$ cat config.mk
export PLATFORM = asap7
export DESIGN_NAME = mem_arbiter_flat
export DESIGN_NICKNAME = d
export VERILOG_FILES = /design/src/rtl/mem_arbiter_if.sv /design/src/rtl/mem_arbiter.sv /design/src/flat_wrapper.sv
export SDC_FILE = /design/constraint.sdc
export NUM_CORES = 1
export LEC_CHECK = 0
export BUFFER_PORTS_ARGS = -buffer_cell BUFx2_ASAP7_75t_R
export CAP_MARGIN = 20
export CELL_PAD_IN_SITES_DETAIL_PLACEMENT = 0
export CELL_PAD_IN_SITES_GLOBAL_PLACEMENT = 1
export CORE_ASPECT_RATIO = 0.8
export CORE_MARGIN = 2
export CORE_UTILIZATION = 14
export CORNER = TC
export CTS_CLUSTER_SIZE = 20
export DETAILED_ROUTE_END_ITERATION = 10
export GPL_TIMING_DRIVEN = 0
export PLACE_DENSITY = 0.84
export SETUP_SLACK_MARGIN = 50.0
export SLEW_MARGIN = 10
export SYNTH_ARGS = -nofsm -noshare
export SYNTH_HDL_FRONTEND = slang
export SYNTH_SLANG_ARGS = --single-unit
$ cat constraint.sdc
# times in ps, capacitances in fF
create_clock -name clk -period 240 [get_ports clk]
set_input_delay 48 -clock clk [delete_from_list [all_inputs] [get_ports clk]]
set_output_delay 48 -clock clk [all_outputs]
set_load 5 [all_outputs]
$ cat src/rtl/mem_arbiter_if.sv
// rtl/mem_arbiter_if.sv - fetch, load/store and RAM signals shared by mem_arbiter
interface mem_arbiter_if #(
    parameter int ADDR_W = 64,
    parameter int DATA_W = 64
);
    logic              i_addr_valid;
    logic [ADDR_W-1:0] i_addr;
    logic [DATA_W-1:0] i_data;
    logic              i_data_valid;

    logic              d_addr_valid;
    logic              d_we;
    logic [ADDR_W-1:0] d_addr;
    logic [DATA_W-1:0] d_wdata;
    logic [DATA_W-1:0] d_rdata;
    logic              d_ready;

    logic              m_cs;
    logic              m_we;
    logic [ADDR_W-1:0] m_addr;
    logic [DATA_W-1:0] m_din;
    logic [DATA_W-1:0] m_dout;

    // Arbiter side: takes requests and RAM read data, drives responses and RAM issue.
    modport slave (
        input  i_addr_valid, i_addr, d_addr_valid, d_we, d_addr, d_wdata, m_dout,
        output i_data, i_data_valid, d_rdata, d_ready, m_cs, m_we, m_addr, m_din
    );

    // Environment side: pipeline requesters plus the RAM.
    modport master (
        output i_addr_valid, i_addr, d_addr_valid, d_we, d_addr, d_wdata, m_dout,
        input  i_data, i_data_valid, d_rdata, d_ready, m_cs, m_we, m_addr, m_din
    );
endinterface

$ cat src/rtl/mem_arbiter.sv
// rtl/mem_arbiter.sv - fetch/data arbiter in front of one single-port synchronous RAM
module mem_arbiter #(
    parameter int ADDR_W      = 64,
    parameter int DATA_W      = 64,
    parameter int MAX_DSTREAK = 4
) (
    input  logic          clk,
    input  logic          rst,
    mem_arbiter_if.slave  bus
);
    localparam int SW = $clog2(MAX_DSTREAK + 1);
    localparam logic [SW-1:0] STREAK_MAX = SW'(MAX_DSTREAK);

    typedef enum logic [1:0] {
        IDLE   = 2'd0,
        I_WAIT = 2'd1,
        D_WAIT = 2'd2
    } state_t;

    state_t          state_q, state_d;
    logic [SW-1:0]   dstreak_q, dstreak_d;
    logic            i_elig, d_elig;
    logic            grant_i, grant_d;

    always_ff @(posedge clk or posedge rst) begin
        if (rst) begin
            state_q   <= IDLE;
            dstreak_q <= '0;
        end else begin
            state_q   <= state_d;
            dstreak_q <= dstreak_d;
        end
    end

    assign bus.i_data  = bus.m_dout;
    assign bus.d_rdata = bus.m_dout;

    always_comb begin
        state_d          = IDLE;
        dstreak_d        = dstreak_q;
        bus.m_cs         = 1'b0;
        bus.m_we         = 1'b0;
        bus.m_addr       = '0;
        bus.m_din        = '0;
        bus.i_data_valid = 1'b0;
        bus.d_ready      = 1'b0;

        // A port receiving its read response this cycle cannot be granted again.
        i_elig  = bus.i_addr_valid && (state_q != I_WAIT) && !rst;
        d_elig  = bus.d_addr_valid && (state_q != D_WAIT) && !rst;
        grant_i = i_elig && (!d_elig || (dstreak_q == STREAK_MAX));
        grant_d = d_elig && !grant_i;

        if (grant_i) begin
            state_d    = I_WAIT;
            bus.m_cs   = 1'b1;
            bus.m_addr = ADDR_W'(bus.i_addr);
        end else if (grant_d) begin
            state_d    = bus.d_we ? IDLE : D_WAIT;
            bus.m_cs   = 1'b1;
            bus.m_we   = bus.d_we;
            bus.m_addr = ADDR_W'(bus.d_addr);
            bus.m_din  = bus.d_we ? DATA_W'(bus.d_wdata) : '0;
        end

        bus.i_data_valid = (state_q == I_WAIT);
        bus.d_ready      = (state_q == D_WAIT) || (grant_d && bus.d_we);

        // Streak only matters while a fetch is waiting; it resets as soon as fetch is served or gone.
        if (!bus.i_addr_valid || grant_i) begin
            dstreak_d = '0;
        end else if (grant_d && (dstreak_q != STREAK_MAX)) begin
            dstreak_d = dstreak_q + 1'b1;
        end
    end
endmodule

$ cat src/flat_wrapper.sv
// flat-port wrapper written by rule: the top's interface ports become plain ports
module mem_arbiter_flat 
#(
    parameter int ADDR_W      = 64,
    parameter int DATA_W      = 64,
    parameter int MAX_DSTREAK = 4
)
  (clk, rst, bus_i_addr_valid, bus_i_addr, bus_d_addr_valid, bus_d_we, bus_d_addr, bus_d_wdata, bus_m_dout, bus_i_data, bus_i_data_valid, bus_d_rdata, bus_d_ready, bus_m_cs, bus_m_we, bus_m_addr, bus_m_din);
  mem_arbiter_if #(.ADDR_W(ADDR_W), .DATA_W(DATA_W)) bus_i ();
  input  logic clk;
  input  logic rst;
  input wire logic [$bits(bus_i.i_addr_valid)-1:0] bus_i_addr_valid;
  input wire logic [$bits(bus_i.i_addr)-1:0] bus_i_addr;
  input wire logic [$bits(bus_i.d_addr_valid)-1:0] bus_d_addr_valid;
  input wire logic [$bits(bus_i.d_we)-1:0] bus_d_we;
  input wire logic [$bits(bus_i.d_addr)-1:0] bus_d_addr;
  input wire logic [$bits(bus_i.d_wdata)-1:0] bus_d_wdata;
  input wire logic [$bits(bus_i.m_dout)-1:0] bus_m_dout;
  output wire logic [$bits(bus_i.i_data)-1:0] bus_i_data;
  output wire logic [$bits(bus_i.i_data_valid)-1:0] bus_i_data_valid;
  output wire logic [$bits(bus_i.d_rdata)-1:0] bus_d_rdata;
  output wire logic [$bits(bus_i.d_ready)-1:0] bus_d_ready;
  output wire logic [$bits(bus_i.m_cs)-1:0] bus_m_cs;
  output wire logic [$bits(bus_i.m_we)-1:0] bus_m_we;
  output wire logic [$bits(bus_i.m_addr)-1:0] bus_m_addr;
  output wire logic [$bits(bus_i.m_din)-1:0] bus_m_din;
  assign bus_i.i_addr_valid = bus_i_addr_valid;
  assign bus_i.i_addr = bus_i_addr;
  assign bus_i.d_addr_valid = bus_d_addr_valid;
  assign bus_i.d_we = bus_d_we;
  assign bus_i.d_addr = bus_d_addr;
  assign bus_i.d_wdata = bus_d_wdata;
  assign bus_i.m_dout = bus_m_dout;
  assign bus_i_data = bus_i.i_data;
  assign bus_i_data_valid = bus_i.i_data_valid;
  assign bus_d_rdata = bus_i.d_rdata;
  assign bus_d_ready = bus_i.d_ready;
  assign bus_m_cs = bus_i.m_cs;
  assign bus_m_we = bus_i.m_we;
  assign bus_m_addr = bus_i.m_addr;
  assign bus_m_din = bus_i.m_din;
  mem_arbiter #(.ADDR_W(ADDR_W), .DATA_W(DATA_W), .MAX_DSTREAK(MAX_DSTREAK)) u_core (.clk(clk), .rst(rst), .bus(bus_i));
endmodule
Word level (Yosys, flattened, before mapping)
Index checks and enable logic that the tools add are counted.

word-level totals
  input bits = 261
  flip-flop bits (word level) = 5
  logic and storage cells = 39

cells by class
  add/subtract/negate cells = 1
  reduce and logical (&&, ||, !) cells = 16
  muxes and demuxes = 14
  eq/ne operators = 6

operator list
  kind                                           number
  2-to-1 mux 64 bit                              5
  logical AND 1 bit                              8
  2-to-1 mux 2 bit                               3
  2-to-1 mux 3 bit                               2
  zero test 1 bit                                4
  2-to-1 mux 1 bit                               4
  adder 3 x 1 -> 3 bit, second input constant    1
  == test 3 bit, second input constant           1
  logical OR 1 bit                               3
  != test 3 bit, second input constant           1
  == test 2 x 1 -> 1 bit, second input constant  1
  == test 2 bit, second input constant           1
  != test 2 x 1 -> 1 bit, second input constant  1
  != test 2 bit, second input constant           1
  nonzero test 2 bit                             1

Longest topological paths before layout
Gate-level depths: netlist of run 1.

  depth in word-level cells = 11
  gate-level depth with buffers = 6
  mapped depth without buffers = 4

Least setup slack after synthesis of run 1
Ideal clock, no wire load.

  path kind = register -> output
  start = register u_core.state_q[1]
  end = output port bus_m_addr[51]
  arrival time = 243.6 ps
  data required time = 192.0 ps
  path slack = -51.6 ps
  path buffers = 2
  cell stages (with the launch flop) = 7
  cell sequence = DFFASRHQNx1 -> INVx1 -> AO211x2 -> OA21x2 -> BUFx3 -> BUFx3 -> AO22x1

between the ends
  word-level cells in the longest chain between the ends = 10
  elaborated cells on any way between the ends = 13
  classes of those cells = 2 x eq/ne; 2 x mux; 9 x reduce/logical

RTL lines
  item                            RTL line            RTL
  start, declared                 mem_arbiter.sv:20   state_t state_q, state_d;
  start signal, assigned          mem_arbiter.sv:30   state_q <= state_d;
  != test 2 bit                   mem_arbiter.sv:50   d_elig = bus.d_addr_valid && (state_q != D_WAIT) && !rst;
  logical AND 1 bit (2 in a row)  mem_arbiter.sv:50
  zero test 1 bit                 mem_arbiter.sv:51   grant_i = i_elig && (!d_elig || (dstreak_q == STREAK_MAX));
  logical OR 1 bit                mem_arbiter.sv:51
  logical AND 1 bit               mem_arbiter.sv:51
  zero test 1 bit                 mem_arbiter.sv:52   grant_d = d_elig && !grant_i;
  logical AND 1 bit               mem_arbiter.sv:52
  2-to-1 mux 64 bit               mem_arbiter.sv:58   end else if (grant_d) begin
  2-to-1 mux 64 bit *             mem_arbiter.sv:54   if (grant_i) begin
  end, declared                   flat_wrapper.sv:25  output wire logic [$bits(bus_i.m_addr)-1:0] bus_m_addr;

Mark *: on every way between the ends. The rest lies on a longest branch, timed or not.

Final worst setup path of run 1
  start = register u_core.state_q[1]
  end = output port bus_m_din[32]

between the ends
  word-level cells in the longest chain between the ends = 10
  elaborated cells on any way between the ends = 13
  classes of those cells = 2 x eq/ne; 2 x mux; 9 x reduce/logical

RTL lines
  item                            RTL line            RTL
  != test 2 bit                   mem_arbiter.sv:50
  logical AND 1 bit (2 in a row)  mem_arbiter.sv:50
  zero test 1 bit                 mem_arbiter.sv:51
  logical OR 1 bit                mem_arbiter.sv:51
  logical AND 1 bit               mem_arbiter.sv:51
  zero test 1 bit                 mem_arbiter.sv:52
  logical AND 1 bit               mem_arbiter.sv:52
  2-to-1 mux 64 bit               mem_arbiter.sv:58
  2-to-1 mux 64 bit *             mem_arbiter.sv:54
  end, declared                   flat_wrapper.sv:26  output wire logic [$bits(bus_i.m_din)-1:0] bus_m_din;

Marks and branches as above.

==> results.txt, run 1 <==
The starting density of the core was 14.4%; the fraction of synthesized cell area in xor and xnor cells was 0.500%. The internal power of the cells totals 0.266 mW. The total number of H-tree levels was 1; the number of global-route vias before repair was 5273. The main flop type after synthesis is DFFASRHQNx1. The top cell type's share of synthesized area works out to 31.8%. Synthesis inferred 5 register bits.

IR analysis of the VDD net gives a maximum drop of 1.10 mV. The first-pass GRT wire length was 3660 um. Sequential cells burn 3.5% of the power.

By area, the combinational part of the netlist is dominated by buffers and inverters. The total of warnings raised by yosys is 1, and the final design area excluding fillers is 84.1 um2. Setup violations remaining at the end of the flow were counted as 131. Hold repair after CTS inserted 0 buffers.

The run gives 89.1% as the combinational share of power. Placeable core region: 223 um2. The peak clock frequency supported by timing is 2920 MHz, and the worst path setup slack after routing is -102 ps. STA classifies the critical path endpoint as an output port. For this run the aggregate overflow at the end of global routing stands at 0. For this design, the sink count on the clock tree is 5. The logs give 1.90 um2 for the sequential cell area and 37.7% for the end-of-flow core utilization. The run finished, with violations left. Of the total synthesized cell area, the portion taken by AND, OR, NAND and NOR gates is 21.1%. The die covers 367 um2. The net switching share of the total power was 46.1%.

For the number of antenna cells inserted, the log shows 0. The worst setup path category was flop to output port. For the worst setup path, the data required time is 192 ps.

The most common library cell in the layout ignoring fill and taps is BUFx2. Headroom to the max-slew limit came out at 82.2%. Of the cells placed in the final design, the portion with a size suffix greater than 1 is 96.0%. The type of origin of the critical path is a flop. After filler insertion, the fill cell instance count of the layout stands at 995.

Of all nets on the critical path, the largest fanout is 7. For the final routed DRC violation total, the log shows 0. Share of async-settable or async-resettable flops after synthesis: 100%.

For the number of maximum-capacitance violations, the log shows 0. The first detailed-routing pass took 3 iterations. Leaving out fill and tap cells, the most frequent cells in the layout are BUFx2, BUFx6f, AO22x2, AND3x2, AND3x4.

The number of pins with negative max-slew slack in the final report was 0; the final-stage net count was 1068. The tools report the worst hold slack after final layout as 9.51 ps. The logs give 5.91% for the proportion of synthesized chip area in sequential cells and 0 for the number of failing hold endpoints at the final stage.

The count of nets left with antenna violations once routing finished came out at 0. In this run, distinct cell masters in the synthesized netlist total 21. The adder-cell share of the synthesized area came out at 0%. The clock period minus final worst setup slack works out to 342 ps.

The width of the die is 20.9 um, and the maximum number of pins on one net before global-route repair is 11. The congestion estimate from routability-driven global placement came to 0.603. The biggest area contributor in the post-synthesis netlist is BUFx2. For the largest clock skew in the final design, the log shows 0.928 ps. The number of clock buffers added by TritonCTS is 3. In the finished design, the share of the clock period the worst path needs comes to 143%.

Actual transition at the worst max-transition pin: 57.0 ps. For the post-layout instance count excluding filler cells, the log shows 904. The routed layout has 5397 vias.

The path class of the tightest hold or removal check is primary input to async pin. The share of total power dissipated in the clock network is 7.4%. For this design the static power due to leakage is 99.7 nW.

Dividing the synthesized area by the synthesized cell count gives 0.0986 um2. The total routing usage reported by global routing was 8.20%; the summed instance area of the synthesized netlist was 32.1 um2. Setup repair after global routing could not meet its margin everywhere. After detailed routing, the average wire length per cell comes to 3.01 um. The number of buffers on the longest clock path is 2, and the net switching power is 0.227 mW. The tools report the number of instances in the synthesized netlist as 325.

Dividing the detail-routed via count by the number of cells gives 5.97. The floorplan has 49 rows. The multi-input combinational cells in the finished layout cover a total of 22.1 um2.

The floorplan step set the die height to 17.5 um. The detailed router's first-iteration violation count was 63. Summed over all layers, the routed wires come to 2720 um.

By area the synthesized netlist is led by BUFx2, AO22x2, AND3x1. TritonCTS built the clock tree. Compared with the post-synthesis result, the final layout area differs by 162%.

Dividing total power by cell area gives a power density of 5860 nW/um2. Clock-pin slew was measured on the worst setup and hold paths at 11 ps. Number of I/O pins: 521.

Setup total negative slack on the finished layout was measured at -12547 ps. The master cell of the clock root buffer was BUFx4. Port buffering added 455 buffers.

Summed over all nets, the half-perimeter wirelength after detailed placement is 2430 um. The compound-gate portion of the synthesized area came out at 34.2%. The checks that failed: setup timing. Summing all placed instances gives a cell area of 72.9 um2. Data arrives at the worst endpoint at 294 ps.

The run gives 882 as the number of placed instances, taps included. The insertion delay to the later sink of the worst-skew pair is 45 ps.
[worst paths after layout]
check                           depth (start not counted)  slack (ps)                start                  end
worst max-delay path                                    8        -102    u_core.state_q[1]        bus_m_din[32]
worst min-delay path                                    2          10                  rst  u_core.dstreak_q[2]
worst max register to register                          7           6    u_core.state_q[1]    u_core.state_q[1]
worst min register to register                          3         101  u_core.dstreak_q[0]  u_core.dstreak_q[0]
max in group asynchronous                               2         213                  rst    u_core.state_q[0]
min in group clk                                        2          26     bus_i_addr_valid  u_core.dstreak_q[1]
[cell type report]
class | instances | share of cell area, %
tie | 5 | 0.260
sequential | 5 | 2.25
tap | 98 | 3.40
timing repair buffer | 473 | 50.2
clock buffer | 4 | 0.451
buffer | 156 | 16.6
multi-input combinational | 154 | 26.3
inverter | 9 | 0.555
[power groups by stage]
stage               registers [mW]  logic (mW)  clock network [mW]
floorplan                   0.0175       0.231                   0
global placement            0.0176       0.377                   0
detailed placement          0.0176       0.378                   0
CTS                         0.0172       0.437              0.0371
global route                0.0171       0.453              0.0388
finish                      0.0171       0.439              0.0366
[synthesized netlist by cell type (2+ instances only)]
library cell / instances
BUFx3: 12
DFFASRHQNx1: 5
AO22x2: 58
BUFx2: 140
AO22x1: 7
OR3x1: 2
OA21x2: 3
AO211x2: 2
BUFx6f: 4
OA211x2: 2
INVx1: 8
AND2x2: 4
AND3x1: 69
AOI21x1: 2
[logic make-up (layout without fill, tap and decap cells)]
family | Yosys count | after routing
buffers and inverters | 165 | 642
and+or+nand+nor | 77 | 77
AOI/OAI and AO/OA | 76 | 76
DFF | 5 | 5
other | 1 | 5
xor gates and xnor gates | 1 | 1
[per-layer routing]
metal / part of all wire, % / wire length (um) / global-route usage [%]
M2: 29 / 776 / 13.3
M3: 35 / 945 / 13.2
M4: 23 / 629 / 9.42
M5: 13 / 366 / 5.53
M6: 0 / 0 / 0
M7: 0 / 0 / 0
[sequential cells by signal, indices dropped and copies added, names as in the netlist]
signal,cells
u_core.dstreak_q,3
u_core.state_q,2
[worst max-delay path, stage by stage (launching register included)]
cell and delay (ps):
DFFASRHQNx1 61, INVx2 13, OA211x2 37, AOI21x1 16, BUFx6f 25, BUFx12f 23
BUFx6f 20, AND3x4 28, BUFx4f 21
[through the flow]
| step | setup slack (ps) | total power [mW] |
|---|---|---|
| final | -102 | 0.493 |
| after global routing | -112 | 0.509 |
| after CTS | -105 | 0.492 |
| after detailed placement | -90.4 | 0.395 |
| after global placement | -90.6 | 0.395 |
| after floorplan | -39.5 | 0.249 |
[what timing repair did]
| action | CTS | global route |
|---|---|---|
| gates resized for setup | 305 | 15 |
| endpoints found under the setup margin | 136 | 137 |
| gates cloned | 6 | 0 |
| setup buffers | 6 | 6 |
| pin swaps | 31 | 8 |
Power figures use the tool's default switching activity.
==> run 2: changes to the inputs <==
PLACE_DENSITY = default   (was 0.84)
PLACE_DENSITY_LB_ADDON = 0.1   (was default)
clock period = 310 ps   (was 240 ps; I/O delays follow)
==> run 2 against run 1 <==
Against the previous run:
- the flow still finishes with violations (setup timing)
- critical path depth decreased by 1
- clock-buffer cell count unchanged
- worst hold slack improved by 13 ps
- worst setup slack improved by 53 ps
- total power decreased by 22%
- routed wire length increased by 0.81%
- clock power decreased by 22%
- combinational power decreased by 22%
- die area unchanged
- critical path type unchanged
- critical endpoint is now bus_m_din[45]
==> results.txt, run 2 (synthesized netlist as in run 1, its figures left out) <==
First-pass GRT wire length: 3660 um. The flip-flop count of the largest register after layout is 3. The number of standard-cell rows in the floorplan was 49. The number of pins with negative max-slew slack in the final report is 0. The clock slew at the register clock pins of the worst setup and hold paths is 11 ps, and the HPWL after detailed placement is 2520 um. Pin placement for this block handled 521 I/O pins. The slowest stage of the critical path is the DFFASRHQNx1 cell. The run gives 0 as the number of failing hold endpoints at the final stage. The clock net in this run drives a total of 5 sinks. The end-of-flow core utilization was 38.6%. In this run, the number of DRC markers left after iteration 0 of detailed routing was 37. STA puts the critical path data arrival time at 297 ps.

Global routing finished with a remaining overflow of 0. The tools report the post-layout instance count excluding filler cells as 902. The die is 20.9 um wide.

For the net switching power, the log shows 0.175 mW. The logs give 11 for the maximum number of pins on one net before global-route repair and -49.1 ps for the worst path setup slack after routing. The top fanout value on the critical path works out to 6.

The number of antenna diodes in the final layout is 0. The share of total power dissipated in sequential elements is 3.5%. The number of placed instances, taps included, is 882. The tools report the total internal power as 0.207 mW. The most critical setup path has its startpoint at u_core.state_q[1]. Endpoint of the most critical register-to-register path: u_core.state_q[1].

In this run, post-CTS hold repair placed 0 buffers. The path class of the tightest hold or removal check is primary input to async pin. Counting the fill cells in the layout gives 1136. The first TritonRoute pass finished after 3 iterations. After detailed routing, the average wire length per cell comes to 3.04 um.

For this design the ratio of total power to cell area is 4440 nW/um2. More flip-flops sit in one register than any other, and that register is u_core.dstreak_q. The die covers 367 um2. During placement, the flow inserted port buffers numbering 455. The checks that failed: setup timing. The critical path required time was 248 ps. The depth of the most critical reg-to-reg path was 6. The actual transition at the worst max-transition pin works out to 54.5 ps.

Setup repair after global routing could not meet its margin everywhere. Across all register-to-register paths, the minimum setup slack is 74 ps. The number of buffers on the longest clock path was 2. Of the cells placed in the final design, the portion with a size suffix greater than 1 is 95.9%. The leakage power of the design is 106 nW.

The worst-case IR drop observed on VDD is 0.775 mV. The tools report the reg-to-reg startpoint as u_core.state_q[1]. In the final layout, the registers with the most flip-flops are u_core.dstreak_q: 3 flops, u_core.state_q: 2 flops. The worst setup path is launched from a flop.

In the final routing, the length of wire on M2 measures 683 um. The run gives 223 um2 as the placeable core region. Derived from the worst setup path, the maximum achievable clock frequency is 2780 MHz. On the worst path, the slowest cell contributes a delay of 62 ps. After layout, the minimum clock period comes to 359 ps. The cell sitting at the root of the clock tree is a BUFx4. The routed length on M4 is 656 um, and the detailed-route via count is 5227. Dividing the detail-routed via count by the number of cells gives 5.79. Setup violations remaining at the end of the flow were counted as 130. In the finished design, the share of the clock period the worst path needs comes to 116%. Summing all flip-flop and latch instances after layout gives 1.90 um2.

In this run, the clock network consumes 7.4% of the power. The initial utilization of the core area, before any placement, comes to 14.4%. Following the worst setup path forward leads to its endpoint at bus_m_din[45].

Net switching is 45.8% of the power. The M3 routed wirelength was 937 um; the number of maximum-capacitance violations was 0. Summed over all layers, the routed wires come to 2740 um. The combinational share of power was 89.1%.

The remaining number of nets flagged by the antenna check after routing was 0; the final routed DRC violation total was 0. For the number of global-route vias before repair, the log shows 5236. Traced cell by cell, the critical path runs through INVx2 -> OA211x2 -> AOI21x1 -> BUFx6f -> BUFx6f -> AND3x4 -> BUFx3. The flow ran to the end, but the final reports show violations. At the end of routability-driven placement, the weighted congestion stood at 0.602. Global routing consumed, over all layers together, 8.31% of the routing resources.

The total number of H-tree levels came out at 1. The worst setup path category is flop to output port. The net count of the finished layout is 1066. From synthesis to final layout, the design area changed by 169%. Among the stages of the critical path, the cell type that occurs most often is BUFx6f. The library cells used most frequently in the layout, excluding fill and tap cells, are BUFx2, BUFx6f, AO22x2, AND3x4, AND3x2.

The number of buffers created by CTS is 3. The worst setup path is captured at an output port. The insertion delay to the later sink of the worst-skew pair is 45 ps, and the relative slew slack is 83.0%. From bottom edge to top edge, the die measures 17.5 um. TritonCTS built the clock tree. The logs give 22.9 um2 for the total area of multi-input combinational cells and 0.956 ps for the largest clock skew in the final design. The most common library cell in the layout ignoring fill and taps was BUFx2.
==> run 2: cell types whose count changed in the layout (fill, tap and decap cells not counted), moves of 4 or more <==
cell	change
AND3x4	+9
BUFx12f	-4
AND3x2	-9
BUFx4f	-11
BUFx6f	+36
BUFx2	-23
==> run 2: through the flow <==
| stage | total power, mW | worst slack, ps | area [um2] | hold slack, ps | setup TNS [ps] |
|---|---|---|---|---|---|
| CTS | 0.368 | -55.8 | 81.4 | 22.8 | -6595 |
| global route | 0.396 | -58.2 | 86.1 | 23.0 | -6940 |
| floorplan | 0.193 | 16.5 | 36.8 | 45.8 | 0 |
| global placement | 0.306 | -44.2 | 72.9 | 71.5 | -4392 |
| detailed placement | 0.306 | -46.6 | 72.9 | 71.7 | -4706 |
| finish | 0.383 | -49.1 | 86.1 | 22.7 | -5680 |
==> run 2: timing repair <==
item / CTS / global route
gates resized for setup: 286 / 116
pin swaps: 14 / 19
setup buffers: 6 / 4
endpoints found under the setup margin: 131 / 132
cloned: 4 / 2
hold endpoints to repair: 0 / 0
==> run 2: power groups by stage <==
stage / Combinational (mW) / Sequential [mW] / Clock [mW]
finish: 0.341 / 0.0133 / 0.0284
floorplan: 0.179 / 0.0135 / 0
global placement: 0.292 / 0.0137 / 0
CTS: 0.326 / 0.0133 / 0.0286
global route: 0.352 / 0.0133 / 0.0299
detailed placement: 0.292 / 0.0137 / 0
==> run 2: cell type report <==
cell class	instances	area share [%]
repair buffers	471	50.6
multi-input cells	154	26.6
plain buffers	156	16.0
well taps	98	3.32
flip-flops and latches	5	2.20
inverters	9	0.542
clock buffers	4	0.440
tie cells	5	0.254
==> run 2: routing by layer <==
layer / part of all wire [%] / track usage, %
M2: 25 / 11.5
M3: 34 / 13.4
M4: 24 / 10.3
M5: 17 / 7.04
M6: 0 / 0
M7: 0 / 0
==> run 2: how the worst min path moves through the flow <==
stage | to | from | slack [ps]
CTS | u_core.state_q[0] | rst | 23
global placement | u_core.dstreak_q[1] | rst | 71
floorplan | u_core.dstreak_q[0] | rst | 46
finish | u_core.dstreak_q[1] | rst | 23
global route | u_core.dstreak_q[0] | rst | 23
detailed placement | u_core.dstreak_q[1] | rst | 72
==> run 2: critical path, delay by kind of cell, from the launching register on <==
| family | cells | cell delay (ps) |
|---|---|---|
| buf+inv | 4 | 95 |
| simple gates | 1 | 27 |
| compound gates | 2 | 65 |
| flops | 1 | 62 |
==> run 3: changes to the inputs <==
CORE_UTILIZATION = 15   (was 14)
clock period = 370 ps   (was 310 ps; I/O delays follow)
==> run 3 against run 2 <==
Against the previous run:
- the flow still finishes with violations (setup timing)
- total power is 24% lower
- first-iteration DRC count is 150% higher
- clock power is 17% lower
- global-route usage is 0.58 points higher
- final cell count is 1.0% lower
- die area is 5.3% lower
- critical path depth stayed put
- worst setup slack better by 48 ps
- critical path type unchanged
- largest power group unchanged
==> results.txt, run 3 (synthesized netlist as in run 1, its figures left out) <==
The maximum number of pins on one net before global-route repair is 11, and the peak per-stage delay on the critical path is 64 ps. Setup repair after global routing could not meet its margin everywhere. The most common library cell in the layout ignoring fill and taps was BUFx2.

Setup violations remaining at the end of the flow were counted as 2. The total length of routed wires was 2830 um; the number of global-route vias before repair was 4961. For the first-pass detailed-route iteration total, the log shows 4. Per-cell routed wire length: 3.17 um. For the relative slew slack, the log shows 84.2%. The class of the tightest hold or removal check was primary input to async pin. Data on the critical path is required at its endpoint by 296 ps. Static timing analysis puts the maximum clock frequency at 2700 MHz. Worst setup path category: flop to output port. The total area inside the core boundary comes to 206 um2. The worst path needs 371 ps of the cycle, external delays included.

Buffers inserted during clock tree synthesis total 3. The run gives 1.09 mV as the maximum vdd ir drop. The largest registers in the layout are u_core.dstreak_q: 3 flops, u_core.state_q: 2 flops.

Layout cell share with drive strength beyond 1: 87.9%. The number of failing hold endpoints at the final stage was 0. The initial utilization of the core area, before any placement, comes to 15.5%.

After detailed routing, the number of remaining DRC violations is 0. The tightest hold path in the finished design has a slack of 34.7 ps. The tools report the largest clock skew in the final design as 0.951 ps. The weighted congestion at the end of routability-driven global placement is 0.593. The number of vias per cell after detailed routing was 5.82; the flip-flop count of the largest register after layout was 3.

The first global-routing pass estimated 3660 um of wire. The actual transition at the worst max-transition pin is 50.5 ps. Total routing usage reported by global routing: 8.89%. The top fanout value on the critical path is 10. After clock tree synthesis, the clock-pin slew on the worst setup and hold paths is 11 ps. The tools report the HPWL after detailed placement as 2630 um. The worst path setup slack after routing is -0.644 ps, and the width of the die is 20.3 um. The most flop-heavy register is u_core.dstreak_q. TritonCTS built the clock tree. The signal on the critical path passes through INVx2 -> AO211x2 -> AOI21x1 -> BUFx6f -> BUFx6f -> AO22x2 -> BUFx3. Max-cap violations in this run came to 0.

Before CTS, the worst setup slack after placement is -7.51 ps. The run gives 0 as the remaining number of nets flagged by the antenna check after routing. For this design the ratio of total power to cell area is 3920 nW/um2. The checks that failed: setup timing.

After global routing the overflow that remains totals 0. After clock tree synthesis, the flow added hold-fix buffers numbering 0. The total chip power is 0.293 mW, and the die height is 17.1 um.

For the number of I/O pins, the log shows 521. Counting stages on the worst path, the most repeated cell is BUFx6f. Compared with the post-synthesis result, the final layout area differs by 133%. The worst setup path is captured at an output port. Total number of H-tree levels: 1.

CTS placed an instance of BUFx4 at the clock tree root. The number of sinks handled by clock tree synthesis is 5, and the detailed-route via count is 5193. STA classifies the critical path startpoint as a flop. The library cells used most frequently in the layout, excluding fill and tap cells, are BUFx2, BUFx3, AND3x1, AO22x2, BUFx6f. Summed over all cells, the static leakage comes to 81.2 nW.

Final-stage net count: 1061. For the worst-skew pair, the clock arrives at the later sink with an insertion delay of 45 ps. In the finished design, the share of the clock period the worst path needs comes to 100%. The floorplan has 47 rows. The run finished, with violations left. The first routing iteration left 91 violations.

The tools report the number of pins with negative max-slew slack in the final report as 0. The die covers 347 um2. For this design, the slowest cell found on the critical path is DFFASRHQNx1. The data arrival at the endpoint of the critical path is 297 ps.

No sink is reached through more buffers than the 2 on the longest clock path. The number of antenna cells inserted is 0. The number of buffers inserted by port buffering was 455. For the number of fill cells, the log shows 1120.
==> run 3: path summary, 6_finish.rpt <==
| kind | slack, ps | cells past startpoint | from | end |
|---|---|---|---|---|
| max | -0.6 | 7 | u_core.state_q[1] | bus_m_addr[0] |
| min in group clk | 52 | 2 | bus_i_addr_valid | u_core.dstreak_q[1] |
| min | 35 | 2 | rst | u_core.state_q[1] |
| min reg2reg | 92 | 3 | u_core.dstreak_q[0] | u_core.dstreak_q[0] |
| max in group asynchronous | 318 | 2 | rst | u_core.dstreak_q[1] |
| max reg2reg | 130 | 5 | u_core.state_q[0] | u_core.state_q[1] |
==> run 3: power breakdown <==
group | switching (mW) | total [mW] | internal [mW]
sequential | 0.000559 | 0.0110 | 0.0105
combinational | 0.132 | 0.258 | 0.126
clock | 0.00667 | 0.0237 | 0.0170
==> run 3: area by class of cell <==
class / instances / area (um2) / share of cell area [%]
Buffer: 156 / 13.5 / 18.0
Clock buffer: 4 / 0.379 / 0.508
Inverter: 9 / 0.452 / 0.605
Multi-Input combinational cell: 154 / 18.0 / 24.1
Sequential cell: 5 / 1.90 / 2.54
Tap cell: 94 / 2.74 / 3.67
Tie cell: 5 / 0.219 / 0.293
Timing Repair Buffer: 466 / 37.5 / 50.3
==> run 3: what timing repair did <==
item                       4_1_cts  5_1_grt
pin swaps                       21       20
setup endpoints to repair      130      130
setup buffers                    6        0
cloned                           4        1
resized for setup              209       12
==> run 3: per-layer routing <==
metal / GRT usage, % / part of all wire (%) / vias up / wire length [um]
M1: - / - / 1971 / -
M2: 12.6 / 25 / 2295 / 694
M3: 14.9 / 35 / 606 / 993
M4: 9.43 / 22 / 319 / 611
M5: 8.04 / 19 / 2 / 528
M6: 0 / 0 / 0 / 0
M7: 0 / 0 / - / 0
==> run 3: critical path, delay by kind of cell, from the launching register on <==
family,cells,cell delay [ps]
flip-flops,1,64
AO/OA/AOI/OAI,3,85
buffers and inverters,4,94
==> run 3: through the flow <==
step	std cells	instance area (um2)	utilization, %	setup TNS (ps)
floorplan	329	32.2	-	0
global placement	878	68.1	33.0	-185
detailed placement	878	68.1	33.0	-284
CTS	892	73.7	35.7	-20.6
global route	893	74.6	36.2	-1052
finish	893	74.6	36.2	-1.17
